`src/rtl/mbc1_bank_trace.sv`:
```
// mbc1_bank_trace: records every MBC1 low-bank-register write (0x2000-0x3FFF)
// into a small circular history, keeps write/zero statistics and watches the
// written bank values for a three-value unlock sequence.
//
// Build option: define MBC1_TRACE_FIXUP_EN to store the effective MBC1 bank
// (a written low value of 0 is stored as 1). Without it entries are stored raw.
// The zero flag and the unlock FSM always look at the raw written value.
//
// Interface timing: there is no handshake. Every rising edge of ROM_BANK_CLK
// is exactly one completed bank write; GB_DQ and BANK_HI are sampled on that
// edge. The history, counters, zero flag and FSM all update on the same edge.
// RD_IDX -> RD_DATA/RD_VALID is purely combinational.
module mbc1_bank_trace #(
  parameter int         DEPTH     = 8,
  parameter logic [4:0] UNLOCK_B0 = 5'h15,
  parameter logic [4:0] UNLOCK_B1 = 5'h0A,
  parameter logic [4:0] UNLOCK_B2 = 5'h1F
) (
  input  logic        ROM_BANK_CLK,
  input  logic        GB_RST,
  input  logic [7:0]  GB_DQ,
  input  logic [1:0]  BANK_HI,
  input  logic [2:0]  RD_IDX,
  output logic [6:0]  RD_DATA,
  output logic        RD_VALID,
  output logic [3:0]  WR_COUNT,
  output logic [15:0] TOTAL_WRITES,
  output logic        ZERO_SEEN,
  output logic        UNLOCK,
  output logic [1:0]  SEQ_STATE
);

  localparam int PW = $clog2(DEPTH);

  typedef enum logic [1:0] {
    IDLE     = 2'd0,
    GOT1     = 2'd1,
    GOT2     = 2'd2,
    UNLOCKED = 2'd3
  } seq_state_t;

  // History storage is deliberately not reset; validity comes from wr_count_q.
  logic [6:0]    mem_q [DEPTH];
  logic [PW-1:0] wp_q, wp_d;
  logic [3:0]    wr_count_q, wr_count_d;
  logic [15:0]   total_q, total_d;
  logic          zero_q, zero_d;
  seq_state_t    state_q, state_d;

  logic [4:0]    raw_v;
  logic [4:0]    store_v;
  logic          raw_zero;
  logic [6:0]    entry;
  logic [PW-1:0] rd_ptr;
  logic          unused_dq;

  // Upper data bits are not part of the MBC1 low bank register.
  assign unused_dq = ^GB_DQ[7:5];

  assign raw_v    = GB_DQ[4:0];
  assign raw_zero = (raw_v == 5'd0);

`ifdef MBC1_TRACE_FIXUP_EN
  // MBC1 maps a written low value of 0 to bank 1; store what the cart selects.
  assign store_v = raw_zero ? 5'd1 : raw_v;
`else
  assign store_v = raw_v;
`endif

  assign entry = {BANK_HI, store_v};

  // Next-state for pointer, counters and sticky zero flag.
  always_comb begin
    wp_d       = wp_q + PW'(1);
    wr_count_d = (wr_count_q == 4'(DEPTH)) ? wr_count_q : wr_count_q + 4'd1;
    total_d    = (&total_q) ? total_q : total_q + 16'd1;
    zero_d     = zero_q | raw_zero;
  end

  // Unlock sequence FSM next-state; UNLOCKED is absorbing until reset.
  always_comb begin
    state_d = state_q;
    case (state_q)
      IDLE: begin
        if (raw_v == UNLOCK_B0) state_d = GOT1;
        else                    state_d = IDLE;
      end
      GOT1: begin
        if      (raw_v == UNLOCK_B1) state_d = GOT2;
        else if (raw_v == UNLOCK_B0) state_d = GOT1;
        else                         state_d = IDLE;
      end
      GOT2: begin
        if      (raw_v == UNLOCK_B2) state_d = UNLOCKED;
        else if (raw_v == UNLOCK_B0) state_d = GOT1;
        else                         state_d = IDLE;
      end
      UNLOCKED: state_d = UNLOCKED;
      default:  state_d = IDLE;
    endcase
  end

  // Control/status registers, cleared asynchronously while GB_RST is low.
  always_ff @(posedge ROM_BANK_CLK or negedge GB_RST) begin
    if (!GB_RST) begin
      wp_q       <= '0;
      wr_count_q <= '0;
      total_q    <= '0;
      zero_q     <= 1'b0;
      state_q    <= IDLE;
    end else begin
      wp_q       <= wp_d;
      wr_count_q <= wr_count_d;
      total_q    <= total_d;
      zero_q     <= zero_d;
      state_q    <= state_d;
    end
  end

  // History write: one entry per bank write at the current write pointer.
  always_ff @(posedge ROM_BANK_CLK) begin
    mem_q[wp_q] <= entry;
  end

  // Read port: index 0 is the most recent write, counting back in time.
  always_comb begin
    rd_ptr   = wp_q - PW'(1) - PW'(RD_IDX);
    RD_VALID = ({1'b0, RD_IDX} < wr_count_q);
    RD_DATA  = RD_VALID ? mem_q[rd_ptr] : 7'd0;
  end

  assign WR_COUNT     = wr_count_q;
  assign TOTAL_WRITES = total_q;
  assign ZERO_SEEN    = zero_q;
  assign SEQ_STATE    = state_q;
  assign UNLOCK       = (state_q == UNLOCKED);

endmodule
```
`config.mk`:
```
export PLATFORM = asap7
export DESIGN_NAME = mbc1_bank_trace
export DESIGN_NICKNAME = d
export VERILOG_FILES = /design/src/rtl/mbc1_bank_trace.sv
export SDC_FILE = /design/constraint.sdc
export NUM_CORES = 1
export LEC_CHECK = 0
export BUFFER_PORTS_ARGS = -buffer_cell BUFx3_ASAP7_75t_R
export CAP_MARGIN = 20
export CORE_ASPECT_RATIO = 0.6
export CORE_MARGIN = 1.5
export CORE_UTILIZATION = 47
export CORNER = TC
export DETAILED_ROUTE_END_ITERATION = 7
export GPL_TIMING_DRIVEN = 0
export PLACE_DENSITY = 0.68
export SETUP_SLACK_MARGIN = 20.0
export SYNTH_ARGS = -nofsm -noshare
export SYNTH_HDL_FRONTEND = slang
export SYNTH_SLANG_ARGS = --single-unit
export TNS_END_PERCENT = 50
```
`constraint.sdc`:
```
# times in ps, capacitances in fF
create_clock -name ROM_BANK_CLK -period 520 [get_ports ROM_BANK_CLK]
set_clock_uncertainty 15 [all_clocks]
set_input_delay 78 -clock ROM_BANK_CLK [delete_from_list [all_inputs] [get_ports ROM_BANK_CLK]]
set_output_delay 78 -clock ROM_BANK_CLK [all_outputs]
set_load 0.5 [all_outputs]
```
Word level (Yosys, flattened, before mapping) --
Memories as Yosys holds them, arrays and structs flattened. Index checks and enable logic that the tools add are counted. Widths: inputs -> output; s select.
Storage, ports and cells: flip-flop bits (word level) 26, bits in writable memories 56, input port bits 15, output and inout port bits 32, word-level logic and storage cells 28, memories kept 1
Memories:
- mem_q | depth 8, bits a word 7, rd ports 1, clocked after Yosys merged registers in 0, write ports 1, RTL line 43 | logic [6:0] mem_q [DEPTH];
Operators by class: add/subtract/negate cells 5, magnitude comparators 1, equal/unequal tests 7, muxes and demuxes 5, bitwise operators 1, reduce and logical (&&, ||, !) cells 3
Operator list (number):
- $add 16x1->16 const B | 1
- $reduce_and 16->1 | 1
- $eq 5x5->1 const B | 2
- $pmux 2 s4 | 1
- $mux 7 | 1
- $eq 5x4->1 const B | 1
- $logic_not 5->1 | 1
- $add 4x1->4 const B | 1
- $eq 2x2->1 const B | 2
- $eq 4x4->1 const B | 1
- $lt 3x4->1 | 1
- $mux 2 | 2
- $add 3x1->3 const B | 1
- $sub 3x1->3 const B | 1
- $sub 3x3->3 | 1
- $eq 2x1->1 const B | 1
- $logic_not 2->1 | 1
- $mux 1 | 1
- $or 1x1->1 | 1

Longest topological paths before layout --
Gate-level depths: netlist of the first run.
word-level depth 4, depth in mapped cells 8, mapped depth without buffers 6

Worst setup path before layout of the first run --
OpenSTA, ideal clock, no wires.
path kind flip-flop to output port, start point reg wp_q[0], end point out RD_DATA[0], arrival time 311.0 ps, data required time 427.0 ps, path slack 116.0 ps, stages on the path, launching flop included 9, path buffers 2, cell sequence DFFASRHQNx1 BUFx3 OR2x2 FAx1 INVx1 BUFx2 AND3x1 OR4x1 OAI22x1
Between the ends: longest elaborated chain between the ends 4
RTL lines:
- from (decl) | RTL line 44 | logic [PW-1:0] wp_q, wp_d;
- from (signal assigned) | RTL line 112 | wp_q <= wp_d;
- $sub 3x1->3 | RTL line 127 | rd_ptr = wp_q - PW'(1) - PW'(RD_IDX);
- $sub 3x3->3 | RTL line 127
- $mem_v2 8x7
- $mux 7 | RTL line 129 | RD_DATA = RD_VALID ? mem_q[rd_ptr] : 7'd0;
- to (decl) | RTL line 24 | output logic [6:0] RD_DATA,
No other way between the ends.

Worst setup path after layout of the first run --
Same ends and word-level chain as after synthesis.

==> impl_metrics.ini, run 1 <==
[power_and_ir_drop]
irDropWorstVdd_mv = 1.57
power_mw = 0.382
swShare_pct = 25.8
p_int_mw = 0.284
p_seq_share_pct = 44.2
powerDensity_nw_per_um2 = 5680
total_leakage_power_nw = 58.0
p_comb_share_pct = 14.5
netSwitchingPower_mw = 0.0985
p_clk_share_pct = 41.3

[critical_path]
path_max_fanout = 10
critical_path_class = reg2out
crit_required_ps = 427
endpoint_kind = output port
worstSetupStartpointType = flop
reg2reg_slack_ps = 219
critPathArrivalTime_ps = 398

[synth]
synthAdderAreaFrac_pct = 0.360
synth.distinct_cells = 30
ys.warnings.count = 1
synthesis.area_um2 = 56.7
ys_async_sr_fraction_pct = 31.7
ys_seq_area_share_pct = 46.2
synth_compound_area_share_pct = 15.1
synth_flop_cell = DFFHQNx1
ys_ff_latch = 82
avgSynthCellArea_um2 = 0.135
synth-xor-area-share_pct = 3.16
synthCells = 419
synth_comb_area_leader = simple AND/OR/NAND/NOR gates
synth-simple-area-share_pct = 28.6

[routing]
drc_errors = 0
num_vias = 4169
wl_per_cell_um = 2.10
wirelength_um = 1210
drt_iter0_markers = 87
first_pass_iters = 2
detail-route-antenna-nets = 0
via_per_inst = 7.26

[run_status]
outcome = finished clean

[sta]
period_share_pct = 94.4
slew_headroom_pct = 68.6
whs_ps = 14.5
timing.fmax_mhz = 2040
worst_pin_slew_ps = 101
rsz0062_at_grt = true
fin_tns_setup_ps = 0
period_needed_ps = 491
setup_violations = 0
final-max-slew-violation-count = 0
finalHoldViolCount = 0

[clock_tree]
clk_latency_ps = 64
path_clk_slew_ps = 25
root_buffer = BUFx4
htreeDepth = 3
tritoncts = done
clock-sinks = 82
clock_path_buffers = 2
cts_buffers = 9

[global_route]
track_usage_pct = 7.31
grtUsagem3_pct = 12.5
gr-total-overflow = 0
grt_use_m2_pct = 19.0
grt_pass1_vias = 3745
busiest_layer = M2
grt_pass1_wl_um = 1870
grt_util_m4_pct = 2.71
grt_start_max_net_pins = 27

[floorplanning]
die_area_um2 = 198
row_count = 31
die_h_um = 11.5
start_util_pct = 47.9
core-area_um2 = 118
ios = 47
die_w_um = 17.2

[placement]
port_buffers = 43
dp_hpwl_um = 890
gp_congestion = 0.617
postPlaceCellArea_um2 = 63.4

[worst_hold_path]
hold_class = in2async

[run]
maxCapViolations = 0

[finish]
syn_to_final_growth_pct = 18.8
utilization_pct = 56.9
insertedDiodeCount = 0
layout-drive-gt1-share_pct = 28.7
fill_cells = 643
final_area_um2 = 67.3
fin_nets = 523
-- synthesized netlist by cell type (3+ instances only) --
cell / number / share of area, %
AND3x1: 64 / 9.9
DFFHQNx1: 56 / 29
AO21x1: 40 / 6.2
NOR2x1: 37 / 5.7
INVx1: 32 / 2.5
NAND2x1: 31 / 4.8
OA21x2: 29 / 5.2
BUFx2: 26 / 3.3
DFFASRHQNx1: 26 / 17
OR4x1: 21 / 3.8
OR3x1: 10 / 1.5
OAI22x1: 7 / 1.8
XNOR2x2: 6 / 1.7
OR2x2: 5 / 0.77
AND2x2: 4 / 0.62
AOI21x1: 3 / 0.62
OAI21x1: 3 / 0.62
XOR2x2: 3 / 0.85
-- worst max-delay path, stage by stage (launching register included) --
cell         delay [ps]
DFFASRHQNx1          68
BUFx6f               24
OR2x2                23
FAx1                 50
BUFx3                31
INVx5                12
BUFx6f               22
AND3x1               17
OR4x1                42
OAI22x1              18
BUFx3                23
-- placed cells by master (no fill, tap or decap) --
cell          netlist  layout
AND2x2              4       4
AND2x4              1       1
AND3x1             64      64
AO21x1             40      40
AO22x1              1       1
AO32x1              1       1
AOI21x1             3       3
BUFx10              0       2
BUFx2              26      22
BUFx24              0       2
BUFx3               1      49
BUFx4               0       9
BUFx4f              0       4
BUFx6f              2       7
CKINVDCx5p33        0       1
DFFASRHQNx1        26      26
DFFHQNx1           56      56
FAx1                1       1
INVx1              32      31
INVx3               0       1
INVx5               0       1
NAND2x1            31      31
NAND3x1             1       1
NOR2x1             37      37
NOR3x1              2       2
OA21x2             29      29
OA22x2              1       1
OAI21x1             3       3
OAI22x1             7       7
OR2x2               5       5
OR3x1              10      10
OR4x1              21      21
OR5x1               2       2
TIEHIx1             1      26
XNOR2x1             2       2
XNOR2x2             6       6
XOR2x2              3       3
-- metrics by stage --
step	worst slack, ps	std cells
after floorplan	116	444
final	29.1	574
after global routing	14.7	574
after detailed placement	56.0	549
after global placement	62.2	549
after CTS	20.8	569
-- per-layer routing --
metal	wire [um]	part of all wire (%)
M3	510	42
M5	25	2.1
M4	139	12
M2	532	44
M7	0	0
M6	0	0
-- final timing paths --
| path | start | endpoint | cells past startpoint |
|---|---|---|---|
| worst max-delay path | wp_q[0] | RD_DATA[0] | 10 |
| worst min-delay path | GB_RST | TOTAL_WRITES[14] | 2 |
| max in group asynchronous | GB_RST | wp_q[2] | 2 |
| worst min register to register | ZERO_SEEN | ZERO_SEEN | 1 |
| min in group ROM_BANK_CLK | GB_DQ[3] | SEQ_STATE[1] | 3 |
| worst max register to register | wp_q[0] | mem_q[6][5] | 7 |
-- sequential cells by signal (all words and copies together), names as in the netlist --
name          flops
WR_COUNT          4
mem_q            56
wp_q              3
ZERO_SEEN         1
SEQ_STATE         2
TOTAL_WRITES     16
-- logic make-up after synthesis --
kind of cell,after synthesis
and+or+nand+nor,178
AOI/OAI and AO/OA,85
DFF,82
buffers and inverters,61
xor gates and xnor gates,11
adders and majority gates,1
other,1
-- power by group through the flow --
| stage | clock [mW] | sequential (mW) | combinational, mW |
|---|---|---|---|
| after floorplan | 0 | 0.174 | 0.0368 |
| after global placement | 0 | 0.175 | 0.0500 |
| after detailed placement | 0 | 0.175 | 0.0503 |
| after CTS | 0.160 | 0.169 | 0.0521 |
| after global routing | 0.165 | 0.169 | 0.0577 |
| final | 0.158 | 0.169 | 0.0553 |
-- repair_timing --
| item | 4_1_cts | 5_1_grt |
|---|---|---|
| pin swaps | 1 | 4 |
| hold endpoints to repair | 0 | 6 |
| gates cloned | 0 | 2 |
| setup buffers | 4 | 2 |
| hold buffers | 0 | 1 |
| setup endpoints to repair | 7 | 7 |
| gates resized for setup | 9 | 14 |
-- cell type report --
cell class                 instances  area, um2  area share (%)
sequential                        82       26.2            38.9
multi-input combinational        275       26.8            39.8
tie                               26       1.14            1.69
buffer                            29       2.64            3.92
clock inverter                     2      0.394           0.585
clock buffer                      14       2.32            3.44
inverter                          32       1.46            2.16
timing repair buffer              52       4.62            6.86
tap                               62       1.81            2.68
Note: power is estimated with default switching activity, not from simulation.
==> run 2, diff against run 1 <==
--- a/config.mk
+++ b/config.mk
@@ -5,6 +5,7 @@
 export SDC_FILE = /design/constraint.sdc
 export NUM_CORES = 1
 export LEC_CHECK = 0
+export ABC_AREA = 1
 export BUFFER_PORTS_ARGS = -buffer_cell BUFx3_ASAP7_75t_R
 export CAP_MARGIN = 20
 export CORE_ASPECT_RATIO = 0.6
@@ -13,7 +14,7 @@
 export CORNER = TC
 export DETAILED_ROUTE_END_ITERATION = 7
 export GPL_TIMING_DRIVEN = 0
-export PLACE_DENSITY = 0.68
+export PLACE_DENSITY = 0.69
 export SETUP_SLACK_MARGIN = 20.0
 export SYNTH_ARGS = -nofsm -noshare
 export SYNTH_HDL_FRONTEND = slang
==> run 2 against run 1 <==
Against the previous run:
- utilization is 0.45 points lower
- synthesized cell count is 15% higher
- fmax is 2.0% higher
- sequential power hardly changed
- first-iteration DRC count is 37% lower
- clock-buffer cell count stayed put
- worst hold slack better by 1.2 ps
- global-route usage is 0.26 points lower
- design area is 7.5% higher
- largest cell class unchanged
- highest routed layer unchanged
==> impl_metrics.ini, run 2 <==
[run_status]
outcome = finished clean

[synth]
synth_area_leader_cell = DFFHQNx1
ys_async_sr_fraction_pct = 31.7
ys_ff_latch = 82
yosysTopAreaCellShare_pct = 26.0
ys_top_cells_by_area = DFFHQNx1 26%, DFFASRHQNx1 16%, NOR2x1 11%
synth_common_cells = 77 x NOR2x1, 66 x INVx1, 56 x DFFHQNx1
synth_flop_cell = DFFHQNx1
synthCells = 483
avgSynthCellArea_um2 = 0.130
ys_seq_area_share_pct = 41.8
ys.warnings.count = 1
synthMostInstantiatedCell = NOR2x1
synth.distinct_cells = 29
synthesis.area_um2 = 62.7

[sta]
rsz0062_at_grt = false
finalHoldViolCount = 0
setup_violations = 0
timing.fmax_mhz = 2080
final-max-slew-violation-count = 0
worst_pin_slew_ps = 85.5
period_share_pct = 92.5
slew_headroom_pct = 73.3
period_needed_ps = 481
fin_tns_setup_ps = 0

[floorplanning]
die_h_um = 11.9
die_area_um2 = 214
core-area_um2 = 128
ios = 47
start_util_pct = 48.9
die_w_um = 17.9
row_count = 32

[global_route]
grt_pass1_wl_um = 1900
grt_start_max_net_pins = 27
track_usage_pct = 7.05
grt_pass1_vias = 3815
gr-total-overflow = 0

[routing]
routed-wl-m3_um = 472
first_pass_iters = 2
m4WireLength_um = 104
wirelength_um = 1190
drc_errors = 0
detail-route-antenna-nets = 0
drt_iter0_markers = 55
wl_per_cell_um = 1.87
wl_m2_um = 591
num_vias = 4160
via_per_inst = 6.53

[critical_path]
reg2reg_slack_ps = 225
path_buf_inv = 6
cp_cell_sequence = BUFx6f > NOR2x2 > BUFx6f > INVx1 > FAx1 > INVx2 > BUFx6f > AOI21x1 > AND2x2 > OAI21x1 > AOI21x1 > BUFx3
crit_slowest_cell = DFFASRHQNx1
crit_family = buffers and inverters
r2r_start = wp_q[0]
critical_path_class = reg2out
endpoint_kind = output port
rr_worst_depth = 7
crit_required_ps = 427
path_max_fanout = 8
critPathArrivalTime_ps = 388
crit_top_cell = BUFx6f
rr_endpoint = mem_q[5][5]
worstSetupStartpointType = flop
worst_path_largest_cell_delay_ps = 68

[finish]
insertedDiodeCount = 0
largest_register_ffs = 56
layout_common_cells = 77 x NOR2x1, 66 x INVx1, 56 x DFFHQNx1
syn_to_final_growth_pct = 15.5
final_common_cell = NOR2x1
utilization_pct = 56.4
fin_nets = 584
layout-drive-gt1-share_pct = 26.2
final_area_um2 = 72.4
top_register = mem_q

[power_and_ir_drop]
irDropWorstVdd_mv = 2.07
powerDensity_nw_per_um2 = 5070
total_leakage_power_nw = 60.1
power_mw = 0.367

[clock_tree]
root_buffer = BUFx4
tritoncts = done
path_clk_slew_ps = 25
clk_latency_ps = 65
clock_path_buffers = 2
clock-sinks = 82
htreeDepth = 3
cts_buffers = 9

[placement]
port_buffers = 41
postPlaceCellArea_um2 = 69.2
dp_hpwl_um = 933
gp_congestion = 0.569

[worst_hold_path]
hold_class = in2async

[run]
maxCapViolations = 0
[run 2: logic make-up after synthesis]
group,share of synthesized area (%)
DFF,41.8
adders and majority gates,0.326
other,0.0698
and+or+nand+nor,23.8
AOI/OAI and AO/OA,22.7
xor gates and xnor gates,3.84
buffers and inverters,7.56
[run 2: final cells by class]
class                   count  area (um2)
plain buffers              20        1.84
clock buffers              14        1.98
fillers                   664        55.9
tie cells                  26        1.14
well taps                  64        1.87
flip-flops and latches     82        26.2
clock inverters             2       0.160
inverters                  70        3.15
repair buffers             49        4.34
multi-input cells         310        31.7
[run 2: how the worst max path moves through the flow]
stage / from / endpoint / slack (ps) / cells past startpoint
floorplan: wp_q[0] / RD_DATA[0] / 51 / 11
global placement: RD_IDX[0] / RD_DATA[2] / -15 / 12
detailed placement: RD_IDX[0] / RD_DATA[2] / -21 / 12
CTS: wp_q[0] / RD_DATA[3] / 21 / 12
global route: wp_q[0] / RD_DATA[2] / 21 / 12
finish: wp_q[0] / RD_DATA[2] / 39 / 12
[run 2: layer usage]
| metal | track usage (%) | up-vias | part of all wire, % |
|---|---|---|---|
| M7 | 0 | - | 0 |
| M6 | 0 | 0 | 0 |
| M5 | 1.44 | 0 | 1.9 |
| M4 | 2.45 | 39 | 8.7 |
| M3 | 11.6 | 242 | 40 |
| M2 | 19.1 | 2222 | 50 |
| M1 | - | 1657 | - |
[run 2: metrics by stage]
stage          std cells  setup slack (ps)  hold slack (ps)
2_1_floorplan        508              50.9             31.6
3_3_place_gp         613             -14.7             33.3
3_5_place_dp         613             -20.6             33.4
4_1_cts              634              21.2             1.03
5_1_grt              637              21.0             14.8
6_report             637              38.9             15.7
[run 2: power by group]
| group | internal [mW] | leakage, nW | switching (mW) | total, mW |
|---|---|---|---|---|
| combinational | 0.0268 | 40.3 | 0.0331 | 0.0599 |
| sequential | 0.165 | 17.0 | 0.00412 | 0.169 |
| clock | 0.0745 | 2.82 | 0.0638 | 0.138 |
| total | 0.266 | 60.1 | 0.101 | 0.367 |
[run 2: timing repair]
item                                    in CTS  in global routing
endpoints found under the setup margin       7                  7
setup buffers                                3                  2
cloned                                       2                  0
pin swaps                                    2                  1
endpoints found under the hold margin        0                  2
hold buffers                                 0                  1
gates resized for setup                     14                  0
==> run 3, diff against run 2 <==
--- a/config.mk
+++ b/config.mk
@@ -14,7 +14,7 @@
 export CORNER = TC
 export DETAILED_ROUTE_END_ITERATION = 7
 export GPL_TIMING_DRIVEN = 0
-export PLACE_DENSITY = 0.69
+export PLACE_DENSITY = 0.67
 export SETUP_SLACK_MARGIN = 20.0
 export SYNTH_ARGS = -nofsm -noshare
 export SYNTH_HDL_FRONTEND = slang
==> run 3 against run 2 <==
Against the previous run:
- utilization barely moved
- register-to-register slack barely moved
- clock power barely moved
- via count rose by 1.9%
- critical endpoint is now RD_DATA[1]
- highest routed layer unchanged
==> impl_metrics.ini, run 3 (same netlist as run 2, synthesis figures left out) <==
[power_and_ir_drop]
powerDensity_nw_per_um2 = 5050
irDropWorstVdd_mv = 1.93
total_leakage_power_nw = 60.1

[critical_path]
r2r_start = wp_q[0]
critical_path_class = reg2out
crit_required_ps = 427
reg2reg_slack_ps = 224
worst_path_largest_cell_delay_ps = 68
cp_cell_sequence = BUFx6f > NOR2x2 > BUFx6f > INVx2 > FAx1 > INVx2 > BUFx6f > AOI21x1 > AND2x2 > OAI21x1 > AOI21x1 > BUFx3
endpoint_kind = output port
path_max_fanout = 7
crit_slowest_cell = DFFASRHQNx1
crit_top_cell = BUFx6f
path_buf_inv = 6
crit_family = buffers and inverters
rr_worst_depth = 7
critPathArrivalTime_ps = 387
rr_endpoint = mem_q[5][5]
worstSetupStartpointType = flop

[global_route]
grt_start_max_net_pins = 27
grt_pass1_wl_um = 1900
track_usage_pct = 7.08
grt_pass1_vias = 3804
gr-total-overflow = 0

[finish]
insertedDiodeCount = 0
fin_nets = 585
layout_common_cells = 77 x NOR2x1, 65 x INVx1, 56 x DFFHQNx1
syn_to_final_growth_pct = 15.5
layout.cells.non_filler = 638
final_area_um2 = 72.4
top_register = mem_q
seq_area_um2 = 26.2
multi_input_area_um2 = 31.7
fill_cells = 705
utilization_pct = 56.5
final_common_cell = NOR2x1
largest_register_ffs = 56
layout-drive-gt1-share_pct = 26.5

[clock_tree]
clock-sinks = 82
root_buffer = BUFx4
clock_path_buffers = 2
htreeDepth = 3
cts_buffers = 9
path_clk_slew_ps = 27
clk_latency_ps = 66
tritoncts = done

[run_status]
outcome = finished clean

[routing]
drc_errors = 0
wl_per_cell_um = 1.89
first_pass_iters = 4
drt_iter0_markers = 55
detail-route-antenna-nets = 0
wirelength_um = 1200
num_vias = 4238
via_per_inst = 6.64

[placement]
gp_congestion = 0.558
dp.cells = 613
postPlaceCellArea_um2 = 69.2
port_buffers = 41
dp_hpwl_um = 937

[floorplanning]
start_util_pct = 48.9
die_h_um = 11.9
die_area_um2 = 214
row_count = 32
core-area_um2 = 128
ios = 47
die_w_um = 17.9

[sta]
setup_violations = 0
final-max-slew-violation-count = 0
timing.fmax_mhz = 2080
period_share_pct = 92.3
period_needed_ps = 480
finalHoldViolCount = 0
slew_headroom_pct = 72.3
worst_pin_slew_ps = 88.7
rsz0062_at_grt = false

[run]
maxCapViolations = 0

[worst_hold_path]
hold_class = in2async
## run 3: cell count changes in the layout (fill, tap and decap cells not counted)
cell	delta
BUFx3	+2
BUFx2	+1
BUFx4f	+1
BUFx8	-1
INVx1	-1
INVx2	+1
INVx3	-1
INVx4	-1
## run 3: power breakdown
part / internal (mW) / switching, mW
Sequential: 0.165 / 0.00416
Clock: 0.0737 / 0.0626
Combinational: 0.0271 / 0.0332
Total: 0.266 / 0.100
## run 3: layout make-up
| type | count | share of cell area, % |
|---|---|---|
| sequential | 82 | 36.2 |
| timing repair buffer | 50 | 6.14 |
| multi-input combinational | 310 | 43.8 |
| tap | 64 | 2.58 |
| inverter | 70 | 4.37 |
| tie | 26 | 1.57 |
| buffer | 20 | 2.54 |
| clock buffer | 16 | 2.86 |
## run 3: stage by stage
stage | hold WS, ps | worst slack (ps) | TNS [ps] | power (mW)
6_report | 12.3 | 40.0 | 0 | 0.366
5_1_grt | 12.5 | 21.8 | 0 | 0.375
4_1_cts | 15.5 | 20.1 | 0 | 0.366
3_5_place_dp | 33.4 | -22.2 | -137 | 0.231
3_3_place_gp | 33.3 | -16.7 | -96.5 | 0.231
2_1_floorplan | 31.6 | 50.9 | 0 | 0.217
## run 3: what timing repair did
action,CTS,global route
gates cloned,2,0
pin swaps,2,3
hold buffers,1,0
endpoints found under the hold margin,1,0
setup endpoints to repair,7,7
gates resized for setup,14,2
setup buffers,4,2
## run 3: routing by layer
metal / track usage, % / wire [um]
M2: 19.3 / 589
M3: 11.3 / 477
M4: 2.83 / 111
M5: 1.46 / 26
M6: 0 / 0
M7: 0 / 0
## run 3: how the worst max path moves through the flow
stage | startpoint | end | slack [ps] | cells past startpoint
CTS | wp_q[0] | RD_DATA[2] | 20 | 12
global placement | RD_IDX[0] | RD_DATA[1] | -17 | 12
finish | wp_q[0] | RD_DATA[1] | 40 | 12
detailed placement | RD_IDX[0] | RD_DATA[1] | -22 | 12
global route | wp_q[0] | RD_DATA[1] | 22 | 12
floorplan | wp_q[0] | RD_DATA[0] | 51 | 11
